This design was run with modified .lib files in place of the original ASAP7 PDK's. Gate delays, capacitances and power were changed (see the excerpt below), so these are not the results of the original ASAP7. The PDK's .lef, .gds and wire RC files are unchanged.

[config.mk]
export PLATFORM = asap7
export DESIGN_NAME = led_matrix_frame_scheduler_flat
export DESIGN_NICKNAME = d
export VERILOG_FILES = /design/src/rtl/led_matrix_frame_scheduler_if.sv /design/src/rtl/led_matrix_frame_scheduler.sv /design/src/flat_wrapper.sv
export SDC_FILE = /design/constraint.sdc
export NUM_CORES = 1
export LEC_CHECK = 0
export BUFFER_PORTS_ARGS = -buffer_cell BUFx2_ASAP7_75t_R
export CORE_MARGIN = 0.5
export CORE_UTILIZATION = 53
export CORNER = TC
export DETAILED_ROUTE_END_ITERATION = 10
export GPL_TIMING_DRIVEN = 0
export PLACE_DENSITY = 0.86
export SYNTH_ARGS = -nofsm -noshare
export SYNTH_HDL_FRONTEND = slang
export SYNTH_SLANG_ARGS = --single-unit
export TC_NLDM_LIB_FILES = /design/modified/asap7sc7p5t_AO_RVT_TT_nldm_211120.lib /design/modified/asap7sc7p5t_INVBUF_RVT_TT_nldm_220122.lib /design/modified/asap7sc7p5t_OA_RVT_TT_nldm_211120.lib /design/modified/asap7sc7p5t_SIMPLE_RVT_TT_nldm_211120.lib /design/modified/asap7sc7p5t_SEQ_RVT_TT_nldm_220123.lib
export TNS_END_PERCENT = 5
[constraint.sdc]
# times in ps, capacitances in fF
create_clock -name clk -period 365 [get_ports clk]
set_input_delay 36.5 -clock clk [delete_from_list [all_inputs] [get_ports clk]]
set_output_delay 36.5 -clock clk [all_outputs]
set_load 2 [all_outputs]
[src/rtl/led_matrix_frame_scheduler_if.sv]
// Pixel-source and matrix-side signals of the LED matrix frame scheduler.
// The slave modport is the scheduler's view; the master modport is the surrounding fabric.
interface led_matrix_frame_scheduler_if #(
    parameter int unsigned COLOR_DEPTH = 8
);
    logic                         s0_req;
    logic                         s0_valid;
    logic [2:0][COLOR_DEPTH-1:0]  s0_rgb;
    logic                         s0_ready;
    logic                         s1_req;
    logic                         s1_valid;
    logic [2:0][COLOR_DEPTH-1:0]  s1_rgb;
    logic                         s1_ready;
    logic                         pix_valid;
    logic                         pix_sync;
    logic [2:0][COLOR_DEPTH-1:0]  pix_rgb;

    modport slave (
        input  s0_req, s0_valid, s0_rgb, s1_req, s1_valid, s1_rgb,
        output s0_ready, s1_ready, pix_valid, pix_sync, pix_rgb
    );

    modport master (
        output s0_req, s0_valid, s0_rgb, s1_req, s1_valid, s1_rgb,
        input  s0_ready, s1_ready, pix_valid, pix_sync, pix_rgb
    );
endinterface

[src/rtl/led_matrix_frame_scheduler.sv]
// Grants the matrix write port to one pixel source a whole frame at a time, gated by image_sync,
// and pads a stalled frame with black so the framebuffer keeps its alignment.
module led_matrix_frame_scheduler #(
    parameter int unsigned PANEL_ROWS  = 32,
    parameter int unsigned PANEL_COLS  = 64,
    parameter int unsigned COLOR_DEPTH = 8,
    parameter int unsigned TIMEOUT     = 1024
) (
    input  logic                          clk,
    input  logic                          rst,
    input  logic                          image_sync,
    led_matrix_frame_scheduler_if.slave   bus,
    output logic                          active_src,
    output logic                          busy,
    output logic                          frame_done,
    output logic                          timeout_abort
);
    localparam int unsigned FRAME_PIX = PANEL_ROWS * PANEL_COLS;
    localparam int unsigned PIX_W     = $clog2(FRAME_PIX);
    localparam int unsigned STALL_W   = $clog2(TIMEOUT);

    localparam logic [PIX_W-1:0]   PixLast   = PIX_W'(FRAME_PIX - 1);
    localparam logic [PIX_W-1:0]   PixOne    = PIX_W'(1);
    localparam logic [STALL_W-1:0] StallOne  = STALL_W'(1);
    localparam logic [STALL_W-1:0] StallMax  = STALL_W'(TIMEOUT - 1);
    // Trip one count early so PAD is the state exactly TIMEOUT cycles after the last accept.
    localparam logic [STALL_W-1:0] StallTrip = STALL_W'(TIMEOUT - 2);

    localparam logic [1:0] StIdle = 2'd0;
    localparam logic [1:0] StXfer = 2'd1;
    localparam logic [1:0] StPad  = 2'd2;

    logic [1:0]                  state;
    logic                        token;
    logic [PIX_W-1:0]            pix_cnt;
    logic [STALL_W-1:0]          stall_cnt;
    logic                        grant;
    logic                        accept;
    logic [2:0][COLOR_DEPTH-1:0] src_rgb;

    assign bus.s0_ready = (state == StXfer) && !active_src;
    assign bus.s1_ready = (state == StXfer) && active_src;

    assign grant   = (state == StIdle) && token && (bus.s0_req || bus.s1_req);
    assign accept  = active_src ? (bus.s1_ready && bus.s1_valid) : (bus.s0_ready && bus.s0_valid);
    assign src_rgb = active_src ? bus.s1_rgb : bus.s0_rgb;

    always_ff @(posedge clk) begin
        if (rst) begin
            state         <= StIdle;
            token         <= 1'b1;
            active_src    <= 1'b0;
            pix_cnt       <= '0;
            stall_cnt     <= '0;
            busy          <= 1'b0;
            frame_done    <= 1'b0;
            timeout_abort <= 1'b0;
            bus.pix_valid <= 1'b0;
            bus.pix_sync  <= 1'b0;
            bus.pix_rgb   <= '0;
        end else begin
            bus.pix_valid <= 1'b0;
            bus.pix_sync  <= 1'b0;
            bus.pix_rgb   <= '0;
            frame_done    <= 1'b0;
            timeout_abort <= 1'b0;
            // A boundary arriving with the grant keeps the token set.
            token         <= image_sync || (token && !grant);

            unique case (state)
                StIdle: begin
                    if (grant) begin
                        state      <= StXfer;
                        busy       <= 1'b1;
                        active_src <= !bus.s0_req;
                        pix_cnt    <= '0;
                        stall_cnt  <= '0;
                    end
                end
                StXfer: begin
                    if (accept) begin
                        bus.pix_valid <= 1'b1;
                        bus.pix_sync  <= (pix_cnt == '0);
                        bus.pix_rgb   <= src_rgb;
                        pix_cnt       <= pix_cnt + PixOne;
                        stall_cnt     <= '0;
                        if (pix_cnt == PixLast) begin
                            state      <= StIdle;
                            busy       <= 1'b0;
                            frame_done <= 1'b1;
                        end
                    end else begin
                        if (stall_cnt != StallMax) begin
                            stall_cnt <= stall_cnt + StallOne;
                        end
                        if (stall_cnt == StallTrip) begin
                            state         <= StPad;
                            timeout_abort <= 1'b1;
                        end
                    end
                end
                StPad: begin
                    bus.pix_valid <= 1'b1;
                    bus.pix_sync  <= (pix_cnt == '0);
                    pix_cnt       <= pix_cnt + PixOne;
                    if (pix_cnt == PixLast) begin
                        state      <= StIdle;
                        busy       <= 1'b0;
                        frame_done <= 1'b1;
                    end
                end
                default: begin
                    state <= StIdle;
                    busy  <= 1'b0;
                end
            endcase
        end
    end
endmodule

[src/flat_wrapper.sv]
// flat-port wrapper written by rule: the top's interface ports become plain ports
module led_matrix_frame_scheduler_flat 
#(
    parameter int unsigned PANEL_ROWS  = 32,
    parameter int unsigned PANEL_COLS  = 64,
    parameter int unsigned COLOR_DEPTH = 8,
    parameter int unsigned TIMEOUT     = 1024
)
  (clk, rst, image_sync, active_src, busy, frame_done, timeout_abort, bus_s0_req, bus_s0_valid, bus_s0_rgb, bus_s1_req, bus_s1_valid, bus_s1_rgb, bus_s0_ready, bus_s1_ready, bus_pix_valid, bus_pix_sync, bus_pix_rgb);
  led_matrix_frame_scheduler_if #(.COLOR_DEPTH(COLOR_DEPTH)) bus_i ();
  input  logic clk;
  input  logic rst;
  input  logic image_sync;
  output logic active_src;
  output logic busy;
  output logic frame_done;
  output logic timeout_abort;
  input wire logic [$bits(bus_i.s0_req)-1:0] bus_s0_req;
  input wire logic [$bits(bus_i.s0_valid)-1:0] bus_s0_valid;
  input wire logic [$bits(bus_i.s0_rgb)-1:0] bus_s0_rgb;
  input wire logic [$bits(bus_i.s1_req)-1:0] bus_s1_req;
  input wire logic [$bits(bus_i.s1_valid)-1:0] bus_s1_valid;
  input wire logic [$bits(bus_i.s1_rgb)-1:0] bus_s1_rgb;
  output wire logic [$bits(bus_i.s0_ready)-1:0] bus_s0_ready;
  output wire logic [$bits(bus_i.s1_ready)-1:0] bus_s1_ready;
  output wire logic [$bits(bus_i.pix_valid)-1:0] bus_pix_valid;
  output wire logic [$bits(bus_i.pix_sync)-1:0] bus_pix_sync;
  output wire logic [$bits(bus_i.pix_rgb)-1:0] bus_pix_rgb;
  assign bus_i.s0_req = bus_s0_req;
  assign bus_i.s0_valid = bus_s0_valid;
  assign bus_i.s0_rgb = bus_s0_rgb;
  assign bus_i.s1_req = bus_s1_req;
  assign bus_i.s1_valid = bus_s1_valid;
  assign bus_i.s1_rgb = bus_s1_rgb;
  assign bus_s0_ready = bus_i.s0_ready;
  assign bus_s1_ready = bus_i.s1_ready;
  assign bus_pix_valid = bus_i.pix_valid;
  assign bus_pix_sync = bus_i.pix_sync;
  assign bus_pix_rgb = bus_i.pix_rgb;
  led_matrix_frame_scheduler #(.PANEL_ROWS(PANEL_ROWS), .PANEL_COLS(PANEL_COLS), .COLOR_DEPTH(COLOR_DEPTH), .TIMEOUT(TIMEOUT)) u_core (.clk(clk), .rst(rst), .image_sync(image_sync), .bus(bus_i), .active_src(active_src), .busy(busy), .frame_done(frame_done), .timeout_abort(timeout_abort));
endmodule
[asap7_excerpts/config.mk]
# Some lines of asap7/config.mk
# A value set with ?= is a default, which the design's own settings replace.
export DONT_USE_CELLS          = *x1p*_ASAP7* *xp*_ASAP7*
export DONT_USE_CELLS          += SDF* ICG*
export PLACE_DENSITY ?= 0.60
export MIN_ROUTING_LAYER       ?= M2
export MIN_CLK_ROUTING_LAYER   ?= M4
export MAX_ROUTING_LAYER       ?= M7
[asap7_excerpts/tech.lef]
# Some lines of asap7/lef/asap7_tech_1x_201209.lef
LAYER M1
  TYPE ROUTING ;
  DIRECTION VERTICAL ;
  PITCH 0.036 ;
  WIDTH 0.018 ;
END M1
LAYER M2
  TYPE ROUTING ;
  DIRECTION HORIZONTAL ;
  WIDTH 0.018 ;
  PITCH 0.045 0.036 ;
END M2
LAYER M3
  TYPE ROUTING ;
  DIRECTION VERTICAL ;
  PITCH 0.036 ;
  WIDTH 0.018 ;
END M3
LAYER M4
  TYPE ROUTING ;
  DIRECTION HORIZONTAL ;
  PITCH 0.048 ;
  WIDTH 0.024 ;
END M4
LAYER M5
  TYPE ROUTING ;
  DIRECTION VERTICAL ;
  PITCH 0.048 ;
  WIDTH 0.024 ;
END M5
LAYER M6
  TYPE ROUTING ;
  DIRECTION HORIZONTAL ;
  PITCH 0.064 ;
  WIDTH 0.032 ;
END M6
LAYER M7
  TYPE ROUTING ;
  DIRECTION VERTICAL ;
  PITCH 0.064 ;
  WIDTH 0.032 ;
  TYPE ROUTING ;
  DIRECTION VERTICAL ;
END M7
# Some lines of asap7/lef/asap7sc7p5t_28_R_1x_220121a.lef
SITE asap7sc7p5t
  CLASS CORE ;
  SIZE 0.054 BY 0.270 ;
END asap7sc7p5t
[asap7_excerpts/setRC.tcl]
# Some lines of asap7/setRC.tcl
# Resistance in kohm and capacitance in fF, per um of wire. Final timing uses extracted values instead.
set_layer_rc -layer M2 -resistance 4.62311E-02 -capacitance 1.84542E-01
set_layer_rc -layer M3 -resistance 3.63251E-02 -capacitance 1.53955E-01
set_layer_rc -layer M4 -resistance 2.03083E-02 -capacitance 1.89434E-01
set_layer_rc -layer M5 -resistance 1.93005E-02 -capacitance 1.71593E-01
set_layer_rc -layer M6 -resistance 1.18619E-02 -capacitance 1.76146E-01
set_layer_rc -layer M7 -resistance 1.25311E-02 -capacitance 1.47030E-01
set_wire_rc -signal -resistance 3.23151E-02 -capacitance 1.73323E-01
set_wire_rc -clock -resistance 5.13971E-02 -capacitance 1.44549E-01
[asap7_excerpts/modified/cells.lib]
/* modified .lib (not the original values) */
/* Excerpt of the modified library that the flow read. Cells: for some kinds of gate, the type with
   the most total area after synthesis of the first run. Some cells of the worst setup path after
   synthesis of the first run are included. Delay tables are given for some arcs of that path, cut
   to the rows and columns near its slews and loads. Of an arc's conditions, only those that set its
   delay on the path are kept. Further tables are examples, with their first few index points only.
   All files have the units and conditions of the first. Everything else is left out. */
/* /design/modified/asap7sc7p5t_AO_RVT_TT_nldm_211120.lib (modified) */
library (asap7sc7p5t_AO_RVT_TT_nldm_211120) {
  delay_model : table_lookup;
  capacitive_load_unit (1,ff);
  leakage_power_unit : "1pW";
  time_unit : "1ps";
  voltage_unit : "1V";
  nom_voltage : 0.7;
  lu_table_template (delay_template_7x7_x1) {
    variable_1 : input_net_transition;
    variable_2 : total_output_net_capacitance;
  }
  power_lut_template (power_template_7x7_x1) {
    variable_1 : input_transition_time;
    variable_2 : total_output_net_capacitance;
  }
  cell (AO21x1_ASAP7_75t_R) {
    area : 0.08748;
    leakage_power () {
      value : 269.359;
    }
    pin (Y) {
      direction : output;
      function : "(A1 * A2) + (B)";
      max_capacitance : 46.08;
      timing () {
        related_pin : "B";
        timing_sense : positive_unate;
        timing_type : combinational;
        when : "(!A1 * A2)";
        cell_rise (delay_template_7x7_x1) {
          index_1 ("20, 40");
          index_2 ("0.72, 1.44");
          values ( \
            "22.7341, 26.5472", \
            "27.8344, 31.708" \
          );
        }
      }
      internal_power () {
        related_pin : "B";
        when : "(!A1 * !A2)";
        rise_power (power_template_7x7_x1) {
          index_1 ("5, 10");
          index_2 ("0.72, 1.44, 2.88");
          values ( \
            "0.093997, 0.0977672, 0.100854", \
            "0.0901282, 0.0936854, 0.0968855" \
          );
        }
      }
    }
    pin (A1) {
      direction : input;
      capacitance : 0.600507;
      rise_capacitance : 0.600507;
      fall_capacitance : 0.591277;
    }
    pin (A2) {
      direction : input;
      capacitance : 0.615622;
      rise_capacitance : 0.615622;
      fall_capacitance : 0.615179;
    }
    pin (B) {
      direction : input;
      capacitance : 0.616396;
      rise_capacitance : 0.609671;
      fall_capacitance : 0.616396;
    }
  }
}
/* /design/modified/asap7sc7p5t_INVBUF_RVT_TT_nldm_220122.lib (modified) */
library (asap7sc7p5t_INVBUF_RVT_TT_nldm_211120) {
  lu_table_template (delay_template_7x7_x1) {
    variable_1 : input_net_transition;
    variable_2 : total_output_net_capacitance;
  }
  cell (BUFx12f_ASAP7_75t_R) {
    area : 0.26244;
    pin (Y) {
      direction : output;
      function : "A";
      max_capacitance : 368.64;
      timing () {
        related_pin : "A";
        timing_sense : positive_unate;
        timing_type : combinational;
        cell_fall (delay_template_7x7_x1) {
          index_1 ("20, 40");
          index_2 ("5.76, 11.52");
          values ( \
            "26.5957, 29.4963", \
            "33.9342, 36.9306" \
          );
        }
      }
    }
    pin (A) {
      direction : input;
      capacitance : 2.17888;
      rise_capacitance : 2.17888;
      fall_capacitance : 2.17751;
    }
  }
  cell (BUFx2_ASAP7_75t_R) {
    area : 0.0729;
    leakage_power () {
      value : 207.368;
    }
    pin (Y) {
      direction : output;
      function : "A";
      max_capacitance : 92.16;
    }
    pin (A) {
      direction : input;
      capacitance : 0.496879;
      rise_capacitance : 0.496879;
      fall_capacitance : 0.496834;
    }
  }
  cell (INVx1_ASAP7_75t_R) {
    area : 0.04374;
    leakage_power () {
      value : 76.7382;
    }
    pin (Y) {
      direction : output;
      function : "!A";
      max_capacitance : 46.08;
      timing () {
        related_pin : "A";
        timing_sense : negative_unate;
        timing_type : combinational;
        cell_rise (delay_template_7x7_x1) {
          index_1 ("5, 10");
          index_2 ("0.72, 1.44");
          values ( \
            "8.63394, 12.3016", \
            "10.8742, 14.5199" \
          );
        }
      }
    }
    pin (A) {
      direction : input;
      capacitance : 0.626127;
      rise_capacitance : 0.626127;
      fall_capacitance : 0.625843;
    }
  }
}
/* /design/modified/asap7sc7p5t_OA_RVT_TT_nldm_211120.lib (modified) */
library (asap7sc7p5t_OA_RVT_TT_nldm_211120) {
  lu_table_template (delay_template_7x7_x1) {
    variable_1 : input_net_transition;
    variable_2 : total_output_net_capacitance;
  }
  cell (OA211x2_ASAP7_75t_R) {
    area : 0.11664;
    pin (Y) {
      direction : output;
      function : "(A1 * B * C) + (A2 * B * C)";
      max_capacitance : 92.16;
      timing () {
        related_pin : "B";
        timing_sense : positive_unate;
        timing_type : combinational;
        when : "(A1 * !A2 * C)";
        cell_rise (delay_template_7x7_x1) {
          index_1 ("5, 10, 20");
          index_2 ("1.44, 2.88, 5.76");
          values ( \
            "36.2904, 41.8879, 51.228", \
            "38.0155, 43.6072, 52.9524", \
            "41.2444, 46.8334, 56.1695" \
          );
        }
      }
    }
    pin (A1) {
      direction : input;
      capacitance : 0.449045;
      rise_capacitance : 0.444473;
      fall_capacitance : 0.449045;
    }
    pin (A2) {
      direction : input;
      capacitance : 0.475555;
      rise_capacitance : 0.475319;
      fall_capacitance : 0.475555;
    }
    pin (B) {
      direction : input;
      capacitance : 0.362307;
      rise_capacitance : 0.362307;
      fall_capacitance : 0.356545;
    }
    pin (C) {
      direction : input;
      capacitance : 0.372098;
      rise_capacitance : 0.372098;
      fall_capacitance : 0.364188;
    }
  }
  cell (OA21x2_ASAP7_75t_R) {
    area : 0.10206;
    leakage_power () {
      value : 240.06;
    }
    pin (Y) {
      direction : output;
      function : "(A1 * B) + (A2 * B)";
      max_capacitance : 92.16;
    }
    pin (A1) {
      direction : input;
      capacitance : 0.510309;
      rise_capacitance : 0.503373;
      fall_capacitance : 0.510309;
    }
    pin (A2) {
      direction : input;
      capacitance : 0.5381;
      rise_capacitance : 0.53721;
      fall_capacitance : 0.5381;
    }
    pin (B) {
      direction : input;
      capacitance : 0.526842;
      rise_capacitance : 0.526842;
      fall_capacitance : 0.519902;
    }
  }
}
/* /design/modified/asap7sc7p5t_SIMPLE_RVT_TT_nldm_211120.lib (modified) */
library (asap7sc7p5t_SIMPLE_RVT_TT_nldm_211120) {
  lu_table_template (delay_template_7x7_x1) {
    variable_1 : input_net_transition;
    variable_2 : total_output_net_capacitance;
  }
  power_lut_template (power_template_7x7_x1) {
    variable_1 : input_transition_time;
    variable_2 : total_output_net_capacitance;
  }
  cell (AND2x2_ASAP7_75t_R) {
    area : 0.08748;
    leakage_power () {
      value : 164.765;
    }
    pin (Y) {
      direction : output;
      function : "(A * B)";
      max_capacitance : 92.16;
      internal_power () {
        related_pin : "B";
        rise_power (power_template_7x7_x1) {
          index_1 ("5, 10, 20");
          index_2 ("1.44, 2.88, 5.76");
          values ( \
            "0.173346, 0.181194, 0.18923", \
            "0.169998, 0.177759, 0.185979", \
            "0.163967, 0.168471, 0.17564" \
          );
        }
      }
    }
    pin (A) {
      direction : input;
      capacitance : 0.642824;
      rise_capacitance : 0.642824;
      fall_capacitance : 0.625237;
    }
    pin (B) {
      direction : input;
      capacitance : 0.700008;
      rise_capacitance : 0.699613;
      fall_capacitance : 0.700008;
    }
  }
  cell (AND2x4_ASAP7_75t_R) {
    area : 0.1458;
    pin (Y) {
      direction : output;
      function : "(A * B)";
      max_capacitance : 184.32;
      timing () {
        related_pin : "A";
        timing_sense : positive_unate;
        timing_type : combinational;
        cell_fall (delay_template_7x7_x1) {
          index_1 ("5, 10, 20");
          index_2 ("2.88, 5.76, 11.52");
          values ( \
            "16.2052, 18.7938, 23.2295", \
            "17.6723, 20.2663, 24.7035", \
            "20.7895, 23.3981, 27.8121" \
          );
        }
      }
    }
    pin (A) {
      direction : input;
      capacitance : 1.36035;
      rise_capacitance : 1.36035;
      fall_capacitance : 1.33019;
    }
    pin (B) {
      direction : input;
      capacitance : 1.31193;
      rise_capacitance : 1.31065;
      fall_capacitance : 1.31193;
    }
  }
  cell (NAND2x1_ASAP7_75t_R) {
    area : 0.08748;
    leakage_power () {
      value : 102.184;
    }
    pin (Y) {
      direction : output;
      function : "(!A) + (!B)";
      max_capacitance : 46.08;
    }
    pin (A) {
      direction : input;
      capacitance : 1.33675;
      rise_capacitance : 1.33675;
      fall_capacitance : 1.28786;
    }
    pin (B) {
      direction : input;
      capacitance : 1.33695;
      rise_capacitance : 1.33494;
      fall_capacitance : 1.33695;
    }
  }
  cell (NAND2x2_ASAP7_75t_R) {
    area : 0.1458;
    pin (Y) {
      direction : output;
      function : "(!A) + (!B)";
      max_capacitance : 92.16;
      timing () {
        related_pin : "B";
        timing_sense : negative_unate;
        timing_type : combinational;
        cell_rise (delay_template_7x7_x1) {
          index_1 ("10, 20, 40");
          index_2 ("1.44, 2.88");
          values ( \
            "13.2805, 17.216", \
            "17.3515, 21.8259", \
            "23.201, 29.2139" \
          );
        }
      }
    }
    pin (A) {
      direction : input;
      capacitance : 2.59477;
      rise_capacitance : 2.59477;
      fall_capacitance : 2.49418;
    }
    pin (B) {
      direction : input;
      capacitance : 2.75335;
      rise_capacitance : 2.75149;
      fall_capacitance : 2.75335;
    }
  }
  cell (NOR2x1_ASAP7_75t_R) {
    area : 0.08748;
    leakage_power () {
      value : 123.915;
    }
    pin (Y) {
      direction : output;
      function : "(!A * !B)";
      max_capacitance : 46.08;
      timing () {
        related_pin : "A";
        timing_sense : negative_unate;
        timing_type : combinational;
        cell_rise (delay_template_7x7_x1) {
          index_1 ("5, 10, 20");
          index_2 ("0.72, 1.44");
          values ( \
            "7.31197, 9.52236", \
            "8.49657, 10.7244", \
            "10.3774, 12.8564" \
          );
        }
      }
    }
    pin (A) {
      direction : input;
      capacitance : 1.04141;
      rise_capacitance : 1.00229;
      fall_capacitance : 1.04141;
    }
    pin (B) {
      direction : input;
      capacitance : 1.05787;
      rise_capacitance : 1.05787;
      fall_capacitance : 1.0553;
    }
  }
  cell (OR3x1_ASAP7_75t_R) {
    area : 0.08748;
    leakage_power () {
      value : 109.653;
    }
    pin (Y) {
      direction : output;
      function : "(A) + (B) + (C)";
      max_capacitance : 46.08;
    }
    pin (A) {
      direction : input;
      capacitance : 0.591509;
      rise_capacitance : 0.591509;
      fall_capacitance : 0.589412;
    }
    pin (B) {
      direction : input;
      capacitance : 0.553062;
      rise_capacitance : 0.541743;
      fall_capacitance : 0.553062;
    }
    pin (C) {
      direction : input;
      capacitance : 0.553348;
      rise_capacitance : 0.540973;
      fall_capacitance : 0.553348;
    }
  }
  cell (OR5x1_ASAP7_75t_R) {
    area : 0.11664;
    pin (Y) {
      direction : output;
      function : "(A) + (B) + (C) + (D) + (E)";
      max_capacitance : 46.08;
      timing () {
        related_pin : "D";
        timing_sense : positive_unate;
        timing_type : combinational;
        cell_fall (delay_template_7x7_x1) {
          index_1 ("20, 40, 80");
          index_2 ("0.72, 1.44, 2.88");
          values ( \
            "35.8851, 39.2794, 44.7386", \
            "38.5471, 41.9513, 47.3944", \
            "42.6409, 46.1334, 51.7027" \
          );
        }
      }
    }
    pin (A) {
      direction : input;
      capacitance : 0.516661;
      rise_capacitance : 0.516661;
      fall_capacitance : 0.515297;
    }
    pin (B) {
      direction : input;
      capacitance : 0.469667;
      rise_capacitance : 0.458156;
      fall_capacitance : 0.469667;
    }
    pin (C) {
      direction : input;
      capacitance : 0.468006;
      rise_capacitance : 0.456165;
      fall_capacitance : 0.468006;
    }
    pin (D) {
      direction : input;
      capacitance : 0.468636;
      rise_capacitance : 0.457041;
      fall_capacitance : 0.468636;
    }
    pin (E) {
      direction : input;
      capacitance : 0.505944;
      rise_capacitance : 0.493509;
      fall_capacitance : 0.505944;
    }
  }
  cell (XNOR2x2_ASAP7_75t_R) {
    area : 0.16038;
    leakage_power () {
      value : 477.805;
    }
    pin (Y) {
      direction : output;
      function : "(A * B) + (!A * !B)";
      max_capacitance : 92.16;
      timing () {
        related_pin : "A";
        timing_sense : positive_unate;
        timing_type : combinational;
        when : "B";
        cell_rise (delay_template_7x7_x1) {
          index_1 ("5, 10");
          index_2 ("1.44, 2.88, 5.76");
          values ( \
            "21.8972, 25.5927, 31.939", \
            "23.0518, 26.7467, 33.0943" \
          );
        }
      }
    }
    pin (A) {
      direction : input;
      capacitance : 1.15746;
      rise_capacitance : 1.15239;
      fall_capacitance : 1.15746;
    }
    pin (B) {
      direction : input;
      capacitance : 1.11901;
      rise_capacitance : 1.11901;
      fall_capacitance : 0.994566;
    }
  }
}
/* /design/modified/asap7sc7p5t_SEQ_RVT_TT_nldm_220123.lib (modified) */
library (asap7sc7p5t_SEQ_RVT_TT_nldm_220123) {
  lu_table_template (delay_template_7x7) {
    variable_1 : input_net_transition;
    variable_2 : total_output_net_capacitance;
  }
  power_lut_template (passive_power_template_7x1) {
    variable_1 : input_transition_time;
  }
  cell (DFFHQNx1_ASAP7_75t_R) {
    area : 0.2916;
    leakage_power () {
      value : 282.577;
    }
    pin (QN) {
      direction : output;
      function : "IQN";
      max_capacitance : 46.08;
      timing () {
        related_pin : "CLK";
        timing_sense : non_unate;
        timing_type : rising_edge;
        cell_fall (delay_template_7x7) {
          index_1 ("5, 10");
          index_2 ("1.44, 2.88, 5.76");
          values ( \
            "60.2486, 70.1444, 84.9317", \
            "62.3161, 72.2129, 87.0007" \
          );
        }
      }
    }
    pin (CLK) {
      direction : input;
      capacitance : 0.621904;
      rise_capacitance : 0.621552;
      fall_capacitance : 0.621904;
      internal_power () {
        when : "(!D * !QN)";
        fall_power (passive_power_template_7x1) {
          index_1 ("5, 10, 20");
          values ( \
            "0.768942, 0.764343, 0.756438" \
          );
        }
      }
    }
    pin (D) {
      direction : input;
      capacitance : 0.732057;
      rise_capacitance : 0.732057;
      fall_capacitance : 0.727975;
    }
    ff (IQN,IQNN) {
      clocked_on : "CLK";
      next_state : "!D";
    }
  }
}
# results with the modified .lib
# --- Word level (Yosys, flattened, before mapping) ---
# Cells that the tools add are included.
op_classes:
  addsub: 2
  eq_ne: 9
  muxes: 26
  bitwise_logic: 2
  n_reduce_logical: 23
ops:
  columns: ["op", "count"]
  rows:
  - ["$pmux W11 S3", 1]
  - ["$mux W10", 3]
  - ["$mux W24", 1]
  - ["$mux W11", 2]
  - ["$pmux W10 S2", 1]
  - ["$add A11 B1 Y11 const B", 1]
  - ["$eq A11 B11 Y1 const B", 1]
  - ["$logic_not A11 Y1", 1]
  - ["$add A10 B1 Y10 const B", 1]
  - ["$eq A10 B10 Y1 const B", 1]
  - ["$ne A10 B10 Y1 const B", 1]
  - ["$mux W1", 9]
  - ["$mux W2", 4]
  - ["$logic_and A1 B1 Y1", 7]
  - ["$ne A3 B2 Y1 const B", 2]
  - ["$pmux W1 S2", 3]
  - ["$pmux W2 S3", 1]
  - ["$reduce_and A2 Y1", 3]
  - ["$reduce_and A3 Y1", 2]
  - ["$reduce_or A3 Y1", 2]
  - ["$ne A2 B1 Y1 const B", 2]
  - ["$logic_not A1 Y1", 3]
  - ["$pmux W1 S3", 1]
  - ["$reduce_bool A3 Y1", 1]
  - ["other kinds (6)", 8]
word_totals:
  ff_bits: 54
  input_bits: 55
  out_inout_bits: 32
  wordCells: 75

# --- Logic depth before layout (Yosys ltp) ---
# Gate-level depths: netlist of the first run.
logic_depth:
  depth_word: 6
  mapped_depth: 9
  depth_no_buf: 7

# --- Worst setup path before layout of the first run ---
# OpenSTA, ideal clock, no wires.
synth_path:
  path_kind: "register to register"
  start: "reg u_core.active_src"
  end: "reg u_core.stall_cnt[3]"
  setup_ps: 20.8
  arrival_time_ps: 311.1
  t_required_ps: 344.2
  slack_ps: 33.1
  path_stages_with_launch: 10
  path_buffers: 3
  synth_period_minus_slack_ps: 331.9
  cell_sequence: "DFFHQNx1 BUFx12f AND2x4 AO21x1 OR5x1 BUFx6f NAND2x2 AO21x1 OA211x2 BUFx3"
synth_between:
  elab_chain_cells: 6
  elab_cells_between_ends: 10
synth_rtl:
  columns: ["element", "line_no", "source"]
  rows:
  - ["from (decl)", "led_matrix_frame_scheduler.sv:13", "output logic active_src,"]
  - ["from (signal assigned)", "led_matrix_frame_scheduler.sv:75", "active_src <= !bus.s0_req;"]
  - ["$logic_not A1 Y1", "led_matrix_frame_scheduler.sv:41", "assign bus.s0_ready = (state == StXfer) && !active_src;"]
  - ["$logic_and A1 B1 Y1", "led_matrix_frame_scheduler.sv:41", null]
  - ["$logic_and A1 B1 Y1", "led_matrix_frame_scheduler.sv:45", "assign accept = active_src ? (bus.s1_ready && bus.s1_valid) : (bus.s0_ready && bus.s0_valid);"]
  - ["$mux W1 *", "led_matrix_frame_scheduler.sv:45", null]
  - ["$ne A3 B2 Y1 (no source line) / $mux W10 (equally long branches)", null, null]
  - ["$reduce_and A3 Y1 (no source line) / $pmux W10 S2 (equally long branches)", null, null]
  - ["to (signal assigned)", "led_matrix_frame_scheduler.sv:94", "stall_cnt <= stall_cnt + StallOne;"]
  - ["to (decl)", "led_matrix_frame_scheduler.sv:36", "logic [STALL_W-1:0] stall_cnt;"]
# Every way passes the cells marked *; elsewhere a longest branch is shown, timed or not.
# A chain may end at the register's enable or synchronous reset.

# --- Worst setup path in the final report of the first run ---
# Ends and elaborated chain as after synthesis.

# --- Use of the excerpt's cells after synthesis of the first run ---
synth_cells_by_type:
  columns: ["cell_type", "count", "total_area_um2"]
  rows:
  - ["DFFHQNx1", 54, 15.746]
  - ["AND2x2", 60, 5.249]
  - ["AO21x1", 34, 2.974]
  - ["INVx1", 49, 2.143]
  - ["NAND2x1", 13, 1.137]
  - ["OR3x1", 10, 0.875]
  - ["OA21x2", 7, 0.714]
  - ["BUFx2", 9, 0.656]
  - ["NAND2x2", 4, 0.583]
  - ["NOR2x1", 6, 0.525]
  - ["XNOR2x2", 3, 0.481]
  - ["OA211x2", 4, 0.467]
  - ["OR5x1", 3, 0.350]
  - ["BUFx12f", 1, 0.262]
  - ["AND2x4", 1, 0.146]
  - ["types not in the excerpt (19)", 57, 6.182]
  - ["total", 315, 38.491]

# --- Slew, load and delay along the worst setup path after synthesis of the first run ---
# OpenSTA, ideal clock, no wires.
synth_path_start:
  path_kind: "register to register"
  launch_clock_arrival_ps: 0.0
synth_path_arcs:
  columns: ["cell_type", "pins", "edge_in_out", "in_slew_ps", "output_load_fF", "arc_delay_ps", "out_arrival_ps"]
  rows:
  - ["DFFHQNx1", "CLK->QN", "rise->fall", 0.0, 2.18, 63.2, 63.2]
  - ["BUFx12f", "A->Y", "fall->fall", 35.8, 9.67, 34.4, 97.7]
  - ["AND2x4", "A->Y", "fall->fall", 14.7, 1.84, 18.2, 115.8]
  - ["AO21x1", "B->Y", "fall->fall", 6.8, 2.46, 34.5, 150.3]
  - ["OR5x1", "D->Y", "fall->fall", 25.8, 1.12, 38.5, 188.9]
  - ["BUFx6f", "A->Y", "fall->fall", 14.5, 6.23, 26.9, 215.7]
  - ["NAND2x2", "B->Y", "fall->rise", 14.5, 1.76, 16.0, 231.8]
  - ["AO21x1", "B->Y", "rise->rise", 29.1, 0.36, 23.2, 254.9]
  - ["OA211x2", "B->Y", "rise->rise", 10.2, 0.59, 34.8, 289.7]
  - ["BUFx3", "A->Y", "rise->rise", 14.4, 0.73, 21.4, 311.1]
synth_path_end:
  arrival_time_ps: 311.1
  t_required_ps: 344.2
  slack_ps: 33.1

# results with the modified .lib
==> results of run 1 <==
==> cell families after synthesis <==
kind of cell | share of synthesized area [%]
AO/OA/AOI/OAI | 16.10
XOR/XNOR | 1.667
buffers and inverters | 10.23
flip-flops | 40.91
AND/OR/NAND/NOR | 31.10
==> cell type report <==
type | count | area share (%)
multi-input combinational | 193 | 36.00
buffer | 17 | 3.040
sequential | 54 | 30.12
tap | 62 | 3.458
clock buffer | 5 | 0.6972
inverter | 51 | 4.490
timing repair buffer | 152 | 21.22
clock inverter | 3 | 0.9760
==> Yosys cell counts (all sizes together) <==
cell and count:
AND2 61, DFFHQN 54, INV 51, AO21 34
BUF 17, NAND2 17, AND3 11, OR3 10
OA21 7, NOR2 6, OR4 6, AOI21 5
OR2 5, AND4 4, OA211 4, AND5 3
AO32 3, OAI21 3, OR5 3, XNOR2 3
NOR3 2, AO221 1, AO22 1, AOI211 1
AOI22 1, OAI22 1, XOR2 1
==> layer usage <==
| layer | vias up | global-route usage [%] | routed length (µm) |
|---|---|---|---|
| M7 | - | 0 | 0 |
| M6 | 0 | 0 | 0 |
| M5 | 0 | 3.592 | 29 |
| M4 | 41 | 2.165 | 93 |
| M3 | 209 | 25.33 | 416 |
| M2 | 1676 | 25.37 | 285 |
| M1 | 1332 | - | - |
==> timing repair <==
item | in CTS | in global routing
hold endpoints to repair | 33 | 1
hold buffers | 65 | 1
setup endpoints to repair | 0 | 6
setup buffers | 0 | 1
gates resized for setup | 0 | 1
==> final timing paths <==
check                 startpoint                   to  slack [ps]
max reg2reg    u_core.active_src  u_core.stall_cnt[3]           5
min reg2reg  u_core.stall_cnt[8]  u_core.stall_cnt[9]          70
max            u_core.active_src  u_core.stall_cnt[3]           5
min                          rst  u_core.stall_cnt[8]           6
==> power groups by stage <==
stage / logic, µW / registers [µW] / clock network [µW]
6_report: 162 / 258 / 89.7
4_1_cts: 158 / 259 / 91.0
5_1_grt: 170 / 259 / 95.9
3_5_place_dp: 140 / 269 / 0
3_3_place_gp: 139 / 269 / 0
2_1_floorplan: 116 / 269 / 0
==> placed cells by master, fill, tap and decap left out, types with 2 or more instances in the layout <==
cell / instances
OR4x1: 6
NAND2x1: 13
OA211x2: 4
INVx5: 2
NOR2x1: 6
BUFx3: 7
AND4x1: 4
BUFx2: 165
NOR3x1: 2
AO21x1: 33
DFFHQNx1: 54
OAI21x1: 3
OA21x2: 7
XNOR2x2: 3
AND2x2: 60
OR2x2: 5
INVx1: 49
OR5x1: 3
AND3x1: 10
AO32x1: 3
AOI21x1: 5
NAND2x2: 4
AND5x1: 3
OR3x1: 10
==> worst max-delay path: cells and delay by family (launching register included) <==
kind                   cells  cell delay, ps
buffers and inverters      4              97
DFF                        1              87
and+or+nand+nor            2              57
AOI/OAI and AO/OA          3             100
==> registers in the layout, indices dropped and copies added, names as in the netlist <==
name / cells
u_core.active_src: 1
u_core.bus.pix_rgb: 24
u_core.bus.pix_sync: 1
u_core.bus.pix_valid: 1
u_core.busy: 1
u_core.frame_done: 1
u_core.pix_cnt: 11
u_core.stall_cnt: 10
u_core.state: 2
u_core.timeout_abort: 1
u_core.token: 1
==> metrics by stage <==
stage | TNS, ps | cell area (µm²) | hold WS, ps
after detailed placement | 0 | 46.50 | 65.58
after global routing | -6.768 | 52.28 | 0.8390
final | 0 | 52.28 | 6.495
after global placement | 0 | 46.50 | 64.72
after CTS | 0 | 52.11 | 1.305
after floorplan | 0 | 38.49 | 59.97
==> results.py, run 1 <==
metrics = {
    "outcome": {
        "status": "completed",
    },
    "timing": {
        "relSlewSlack_pct": 75.49,
        "clock_skew_ps": 10.05,
        "worst_slack_ps": 5.223,
        "fmax_mhz": 2780,
        "final.min_clock_period_ps": 359.8,
        "post-route-period-util_pct": 98.57,
        "setup_viol": 0,
        "rsz0062_at_grt": "yes",
        "slew_viol_final": 0,
        "hold_viol": 0,
        "worst_slew_pin_slew_ps": 78.43,
    },
    "placed_design": {
        "place_congestion": 0.4870,
        "port_buffers": 85,
        "dp.cells": 462,
        "hpwl_um": 547.2,
        "dp_slack_ps": 18.88,
    },
    "clock_network": {
        "numCtsBuffers": 5,
        "cts_buffer_depth": 2,
        "cts_max_level": 2,
        "clkTransAtPathRegs_ps": 77,
        "cts_tree": "built",
        "clk_latency_ps": 82,
        "root_buffer": "BUFx2",
        "numClockSinks": 54,
    },
    "floorplanning": {
        "start_util_pct": 54.24,
        "fp.dieW_um": 9.522,
        "ios": 87,
        "die_height_um": 9.522,
        "die-area_um2": 90.67,
        "num_rows": 31,
        "core-area_um2": 70.96,
    },
    "pwr": {
        "leakagePower_uw": 0.06794,
        "powerDensity_mw_per_mm2": 9757,
        "p_sw_uw": 160.3,
        "irDropWorstVdd_uv": 2673,
        "combPwrFrac_pct": 31.8,
        "intPower_uw": 349.7,
        "pwr-share-seq_pct": 50.6,
        "p_sw_share_pct": 31.43,
        "p_total_uw": 510.1,
        "p_clk_share_pct": 17.6,
    },
    "drt": {
        "ant_nets": 0,
        "first_iter_violations": 56,
        "drc": 0,
        "drt_pass1_iterations": 3,
        "routedWlPerCell_um": 1.538,
        "via_per_inst": 6.067,
        "vias": 3258,
        "wl_um": 826,
    },
    "logic_synthesis": {
        "synthTopCellsByArea": "DFFHQNx1 41%, AND2x2 14%, AO21x1 7.7%",
        "ys_seq_area_share_pct": 40.91,
        "syn-num-nets": 370,
        "synthDistinctLibCells": 34,
        "synth_largest_area_cell": "DFFHQNx1",
        "synthCells": 315,
        "synth-warning-count": 1,
        "synth_area_um2": 38.49,
        "ys_seq_elements": 54,
        "syn_area_per_cell_um2": 0.1222,
        "synth.top_cell.area_share_pct": 40.91,
    },
    "layout": {
        "finalNonFillerCells": 537,
        "layout.nets": 529,
        "multi_input_area_um2": 18.82,
        "drive_above_1_share_pct": 56.21,
        "final_core_util_pct": 73.68,
        "fillerInstances": 324,
        "num_antenna_cells": 0,
        "syn2layout_area_growth_pct": 35.83,
        "register_area_um2": 15.75,
    },
    "worst_setup_path": {
        "critPathCaptureType": "flop",
        "cp.arrival_ps": 427,
        "crit_required_ps": 432,
        "cp_slowest_cell": "DFFHQNx1",
        "path_class": "reg -> reg",
        "cp_cell_sequence": "BUFx12f -> INVx5 -> AO21x2 -> OR5x1 -> BUFx6f -> NAND2x2 -> AO21x1 -> OA211x2 -> BUFx3",
        "crit_path_max_fanout": 10,
        "max_stage_delay_ps": 87,
        "cp-start-kind": "flop",
        "reg2regPathDepth": 9,
    },
    "global_route": {
        "grt_pass1_vias": 3241,
        "grt_pass1_wl_um": 1350,
        "grt_max_degree": 18,
        "grtUsageTotal_pct": 11.69,
        "gr-total-overflow": 0,
    },
    "hold_path": {
        "holdCritPathClass": "in -> reg",
        "min_delay_path_depth": 4,
    },
    "job": {
        "maxCapViolations": 0,
    },
}
Note: power is estimated with default switching activity, not from simulation.
==> inputs of run 2 (changes only) <==
--- a/config.mk
+++ b/config.mk
@@ -6,11 +6,11 @@
 export NUM_CORES = 1
 export LEC_CHECK = 0
 export BUFFER_PORTS_ARGS = -buffer_cell BUFx2_ASAP7_75t_R
+export CAP_MARGIN = 10
 export CORE_MARGIN = 0.5
 export CORE_UTILIZATION = 53
 export CORNER = TC
 export DETAILED_ROUTE_END_ITERATION = 10
-export GPL_TIMING_DRIVEN = 0
 export PLACE_DENSITY = 0.86
 export SYNTH_ARGS = -nofsm -noshare
 export SYNTH_HDL_FRONTEND = slang
==> constraint.sdc (replaced) <==
# times in ps, capacitances in fF
create_clock -name clk -period 410 [get_ports clk]
set_input_delay 41 -clock clk [delete_from_list [all_inputs] [get_ports clk]]
set_output_delay 41 -clock clk [all_outputs]
set_load 2 [all_outputs]
# results with the modified .lib
==> run 2 against run 1 <==
Sequential share of layout area is 1.6 points higher; clock power fell by 18%; global-route usage fell by 1.5 points; critical endpoint is now u_core.pix_cnt[1]; hold slack got worse by 3.6 ps; non-clock buffer count decreased by 28; final area shrank 5.1%; wire length shrank 8.1%; first-iteration DRC count fell by 11%; core utilization shrank 3.7 points; critical path depth shrank 3; clock skew grew 0.37 ps.
==> results.py, run 2 (synthesized netlist as in run 1, its figures left out) <==
metrics = {
    "pwr": {
        "p_sw_uw": 134.4,
        "p_clk_share_pct": 17.0,
        "leakagePower_uw": 0.06256,
        "pwr-share-seq_pct": 53.7,
        "intPower_uw": 300.1,
        "p_sw_share_pct": 30.92,
        "irDropWorstVdd_uv": 2716,
        "combPwrFrac_pct": 29.3,
        "powerDensity_mw_per_mm2": 8756,
    },
    "clock_network": {
        "numClockSinks": 54,
        "cts_resized": 0,
        "numCtsBuffers": 5,
        "clkTransAtPathRegs_ps": 75,
        "ctsHoldBuffers": 39,
        "cts_buffer_depth": 2,
        "cts_tree": "built",
        "root_buffer": "BUFx2",
        "clk_latency_ps": 81,
        "cts_max_level": 2,
        "cts_setup_buffers": 0,
    },
    "timing": {
        "final.min_clock_period_ps": 368.1,
        "setup_viol": 0,
        "clock_skew_ps": 10.42,
        "relSlewSlack_pct": 54.16,
        "fmax_mhz": 2716,
        "slew_viol_final": 0,
        "hold_viol": 0,
        "worst_slew_pin_slew_ps": 146.7,
        "finalSetupTns_ps": 0,
        "post-route-period-util_pct": 89.79,
        "rsz0062_at_grt": "no",
    },
    "worst_setup_path": {
        "crit_path_max_fanout": 7,
        "cp_slowest_cell": "DFFHQNx1",
        "critical_path_buf_inv_count": 1,
        "critPathCaptureType": "flop",
        "max_stage_delay_ps": 100,
        "cp.arrival_ps": 432,
        "crit_required_ps": 474,
        "path_class": "reg -> reg",
        "cp_top_family": "compound AO/OA/AOI/OAI gates",
        "cp-start-kind": "flop",
        "cp_cell_sequence": "INVx1 -> AND2x2 -> AO221x1 -> NAND2x2 -> AO21x1 -> NAND2x1",
    },
    "global_route": {
        "grtUsageTotal_pct": 10.17,
        "grt_max_degree": 27,
        "gr-total-overflow": 0,
        "grt_pass1_vias": 2900,
        "grt_pass1_wl_um": 1198,
    },
    "placed_design": {
        "place_area_um2": 45.24,
        "place_congestion": 0.4991,
        "dp.cells": 449,
        "hpwl_um": 517.3,
        "port_buffers": 86,
    },
    "floorplanning": {
        "num_rows": 31,
        "die_height_um": 9.522,
        "start_util_pct": 54.24,
        "ios": 87,
        "core-area_um2": 70.96,
        "fp.dieW_um": 9.522,
        "die-area_um2": 90.67,
    },
    "drt": {
        "ant_nets": 0,
        "via_per_inst": 6.026,
        "routedLengthm2_um": 263,
        "drc": 0,
        "vias": 3067,
        "routedWlPerCell_um": 1.491,
        "wl_m4_um": 91,
        "wl_um": 759,
        "dr_wl_m3_um": 378,
        "first_iter_violations": 50,
        "drt_pass1_iterations": 3,
    },
    "layout": {
        "fin_area_um2": 49.63,
        "biggestRegsByFlops": "u_core.bus.pix_rgb: 24 flops, u_core.pix_cnt: 11 flops, u_core.stall_cnt: 10 flops",
        "final_cell_mix": "143 x BUFx2, 60 x AND2x2, 54 x DFFHQNx1",
        "final_common_cell": "BUFx2",
        "drive_above_1_share_pct": 53.02,
        "largest_reg_flops": 24,
        "largest-register": "u_core.bus.pix_rgb",
        "layout.nets": 501,
        "num_antenna_cells": 0,
        "finalNonFillerCells": 509,
        "syn2layout_area_growth_pct": 28.94,
    },
    "job": {
        "maxCapViolations": 0,
    },
    "outcome": {
        "status": "completed",
    },
    "hold_path": {
        "holdCritPathClass": "in -> reg",
    },
}
[run 2: cell count changes in the layout (fill, tap and decap cells not counted), sizes merged]
cell,change
INV,+1
BUF,-28
CKINVDC,-1
[run 2: power by group through the flow]
stage | Combinational, µW | Clock, µW | Sequential (µW)
after floorplan | 103 | 0 | 239
after global placement | 115 | 0 | 242
after detailed placement | 116 | 0 | 243
after CTS | 125 | 74.4 | 233
after global routing | 133 | 78.3 | 234
final | 127 | 73.9 | 233
[run 2: worst min-delay path, stage by stage]
cell and delay (ps):
BUFx2 19, NOR2x1 10, OR3x1 24, AOI21x1 18
[run 2: through the flow]
| step | total power [µW] | worst slack (ps) | hold WS [ps] | util [%] |
|---|---|---|---|---|
| after CTS | 432.5 | 40.06 | 0.1616 | 68.60 |
| after floorplan | 342.0 | 78.07 | 64.47 | - |
| final | 434.5 | 41.88 | 2.886 | 69.94 |
| after global routing | 445.4 | 23.26 | 0.6423 | 69.94 |
| after global placement | 357.4 | 61.48 | 70.64 | 63.76 |
| after detailed placement | 358.7 | 53.34 | 70.51 | 63.76 |
[run 2: layer usage]
layer / global-route usage, % / vias up / part of all wire (%)
M1: - / 1276 / -
M2: 22.34 / 1555 / 35
M3: 21.28 / 193 / 50
M4: 2.672 / 41 / 12
M5: 2.969 / 2 / 3.3
M6: 0 / 0 / 0
M7: 0 / - / 0
[run 2: cell type report]
cell class              instances  area (µm²)
inverters                      51       2.347
well taps                      62       1.808
fillers                       331       21.33
multi-input cells             193       18.81
flip-flops and latches         54       15.75
repair buffers                141       10.32
clock buffers                   5      0.3645
clock inverters                 3      0.2333
[run 2: final timing paths]
path	from	to	slack, ps	depth (start not counted)
hold reg to reg	u_core.stall_cnt[9]	u_core.stall_cnt[9]	70	1
hold / removal	bus_s1_req	u_core.busy	3	4
setup reg to reg	u_core.state[0]	u_core.pix_cnt[1]	42	6
setup / recovery	u_core.state[0]	u_core.pix_cnt[1]	42	6
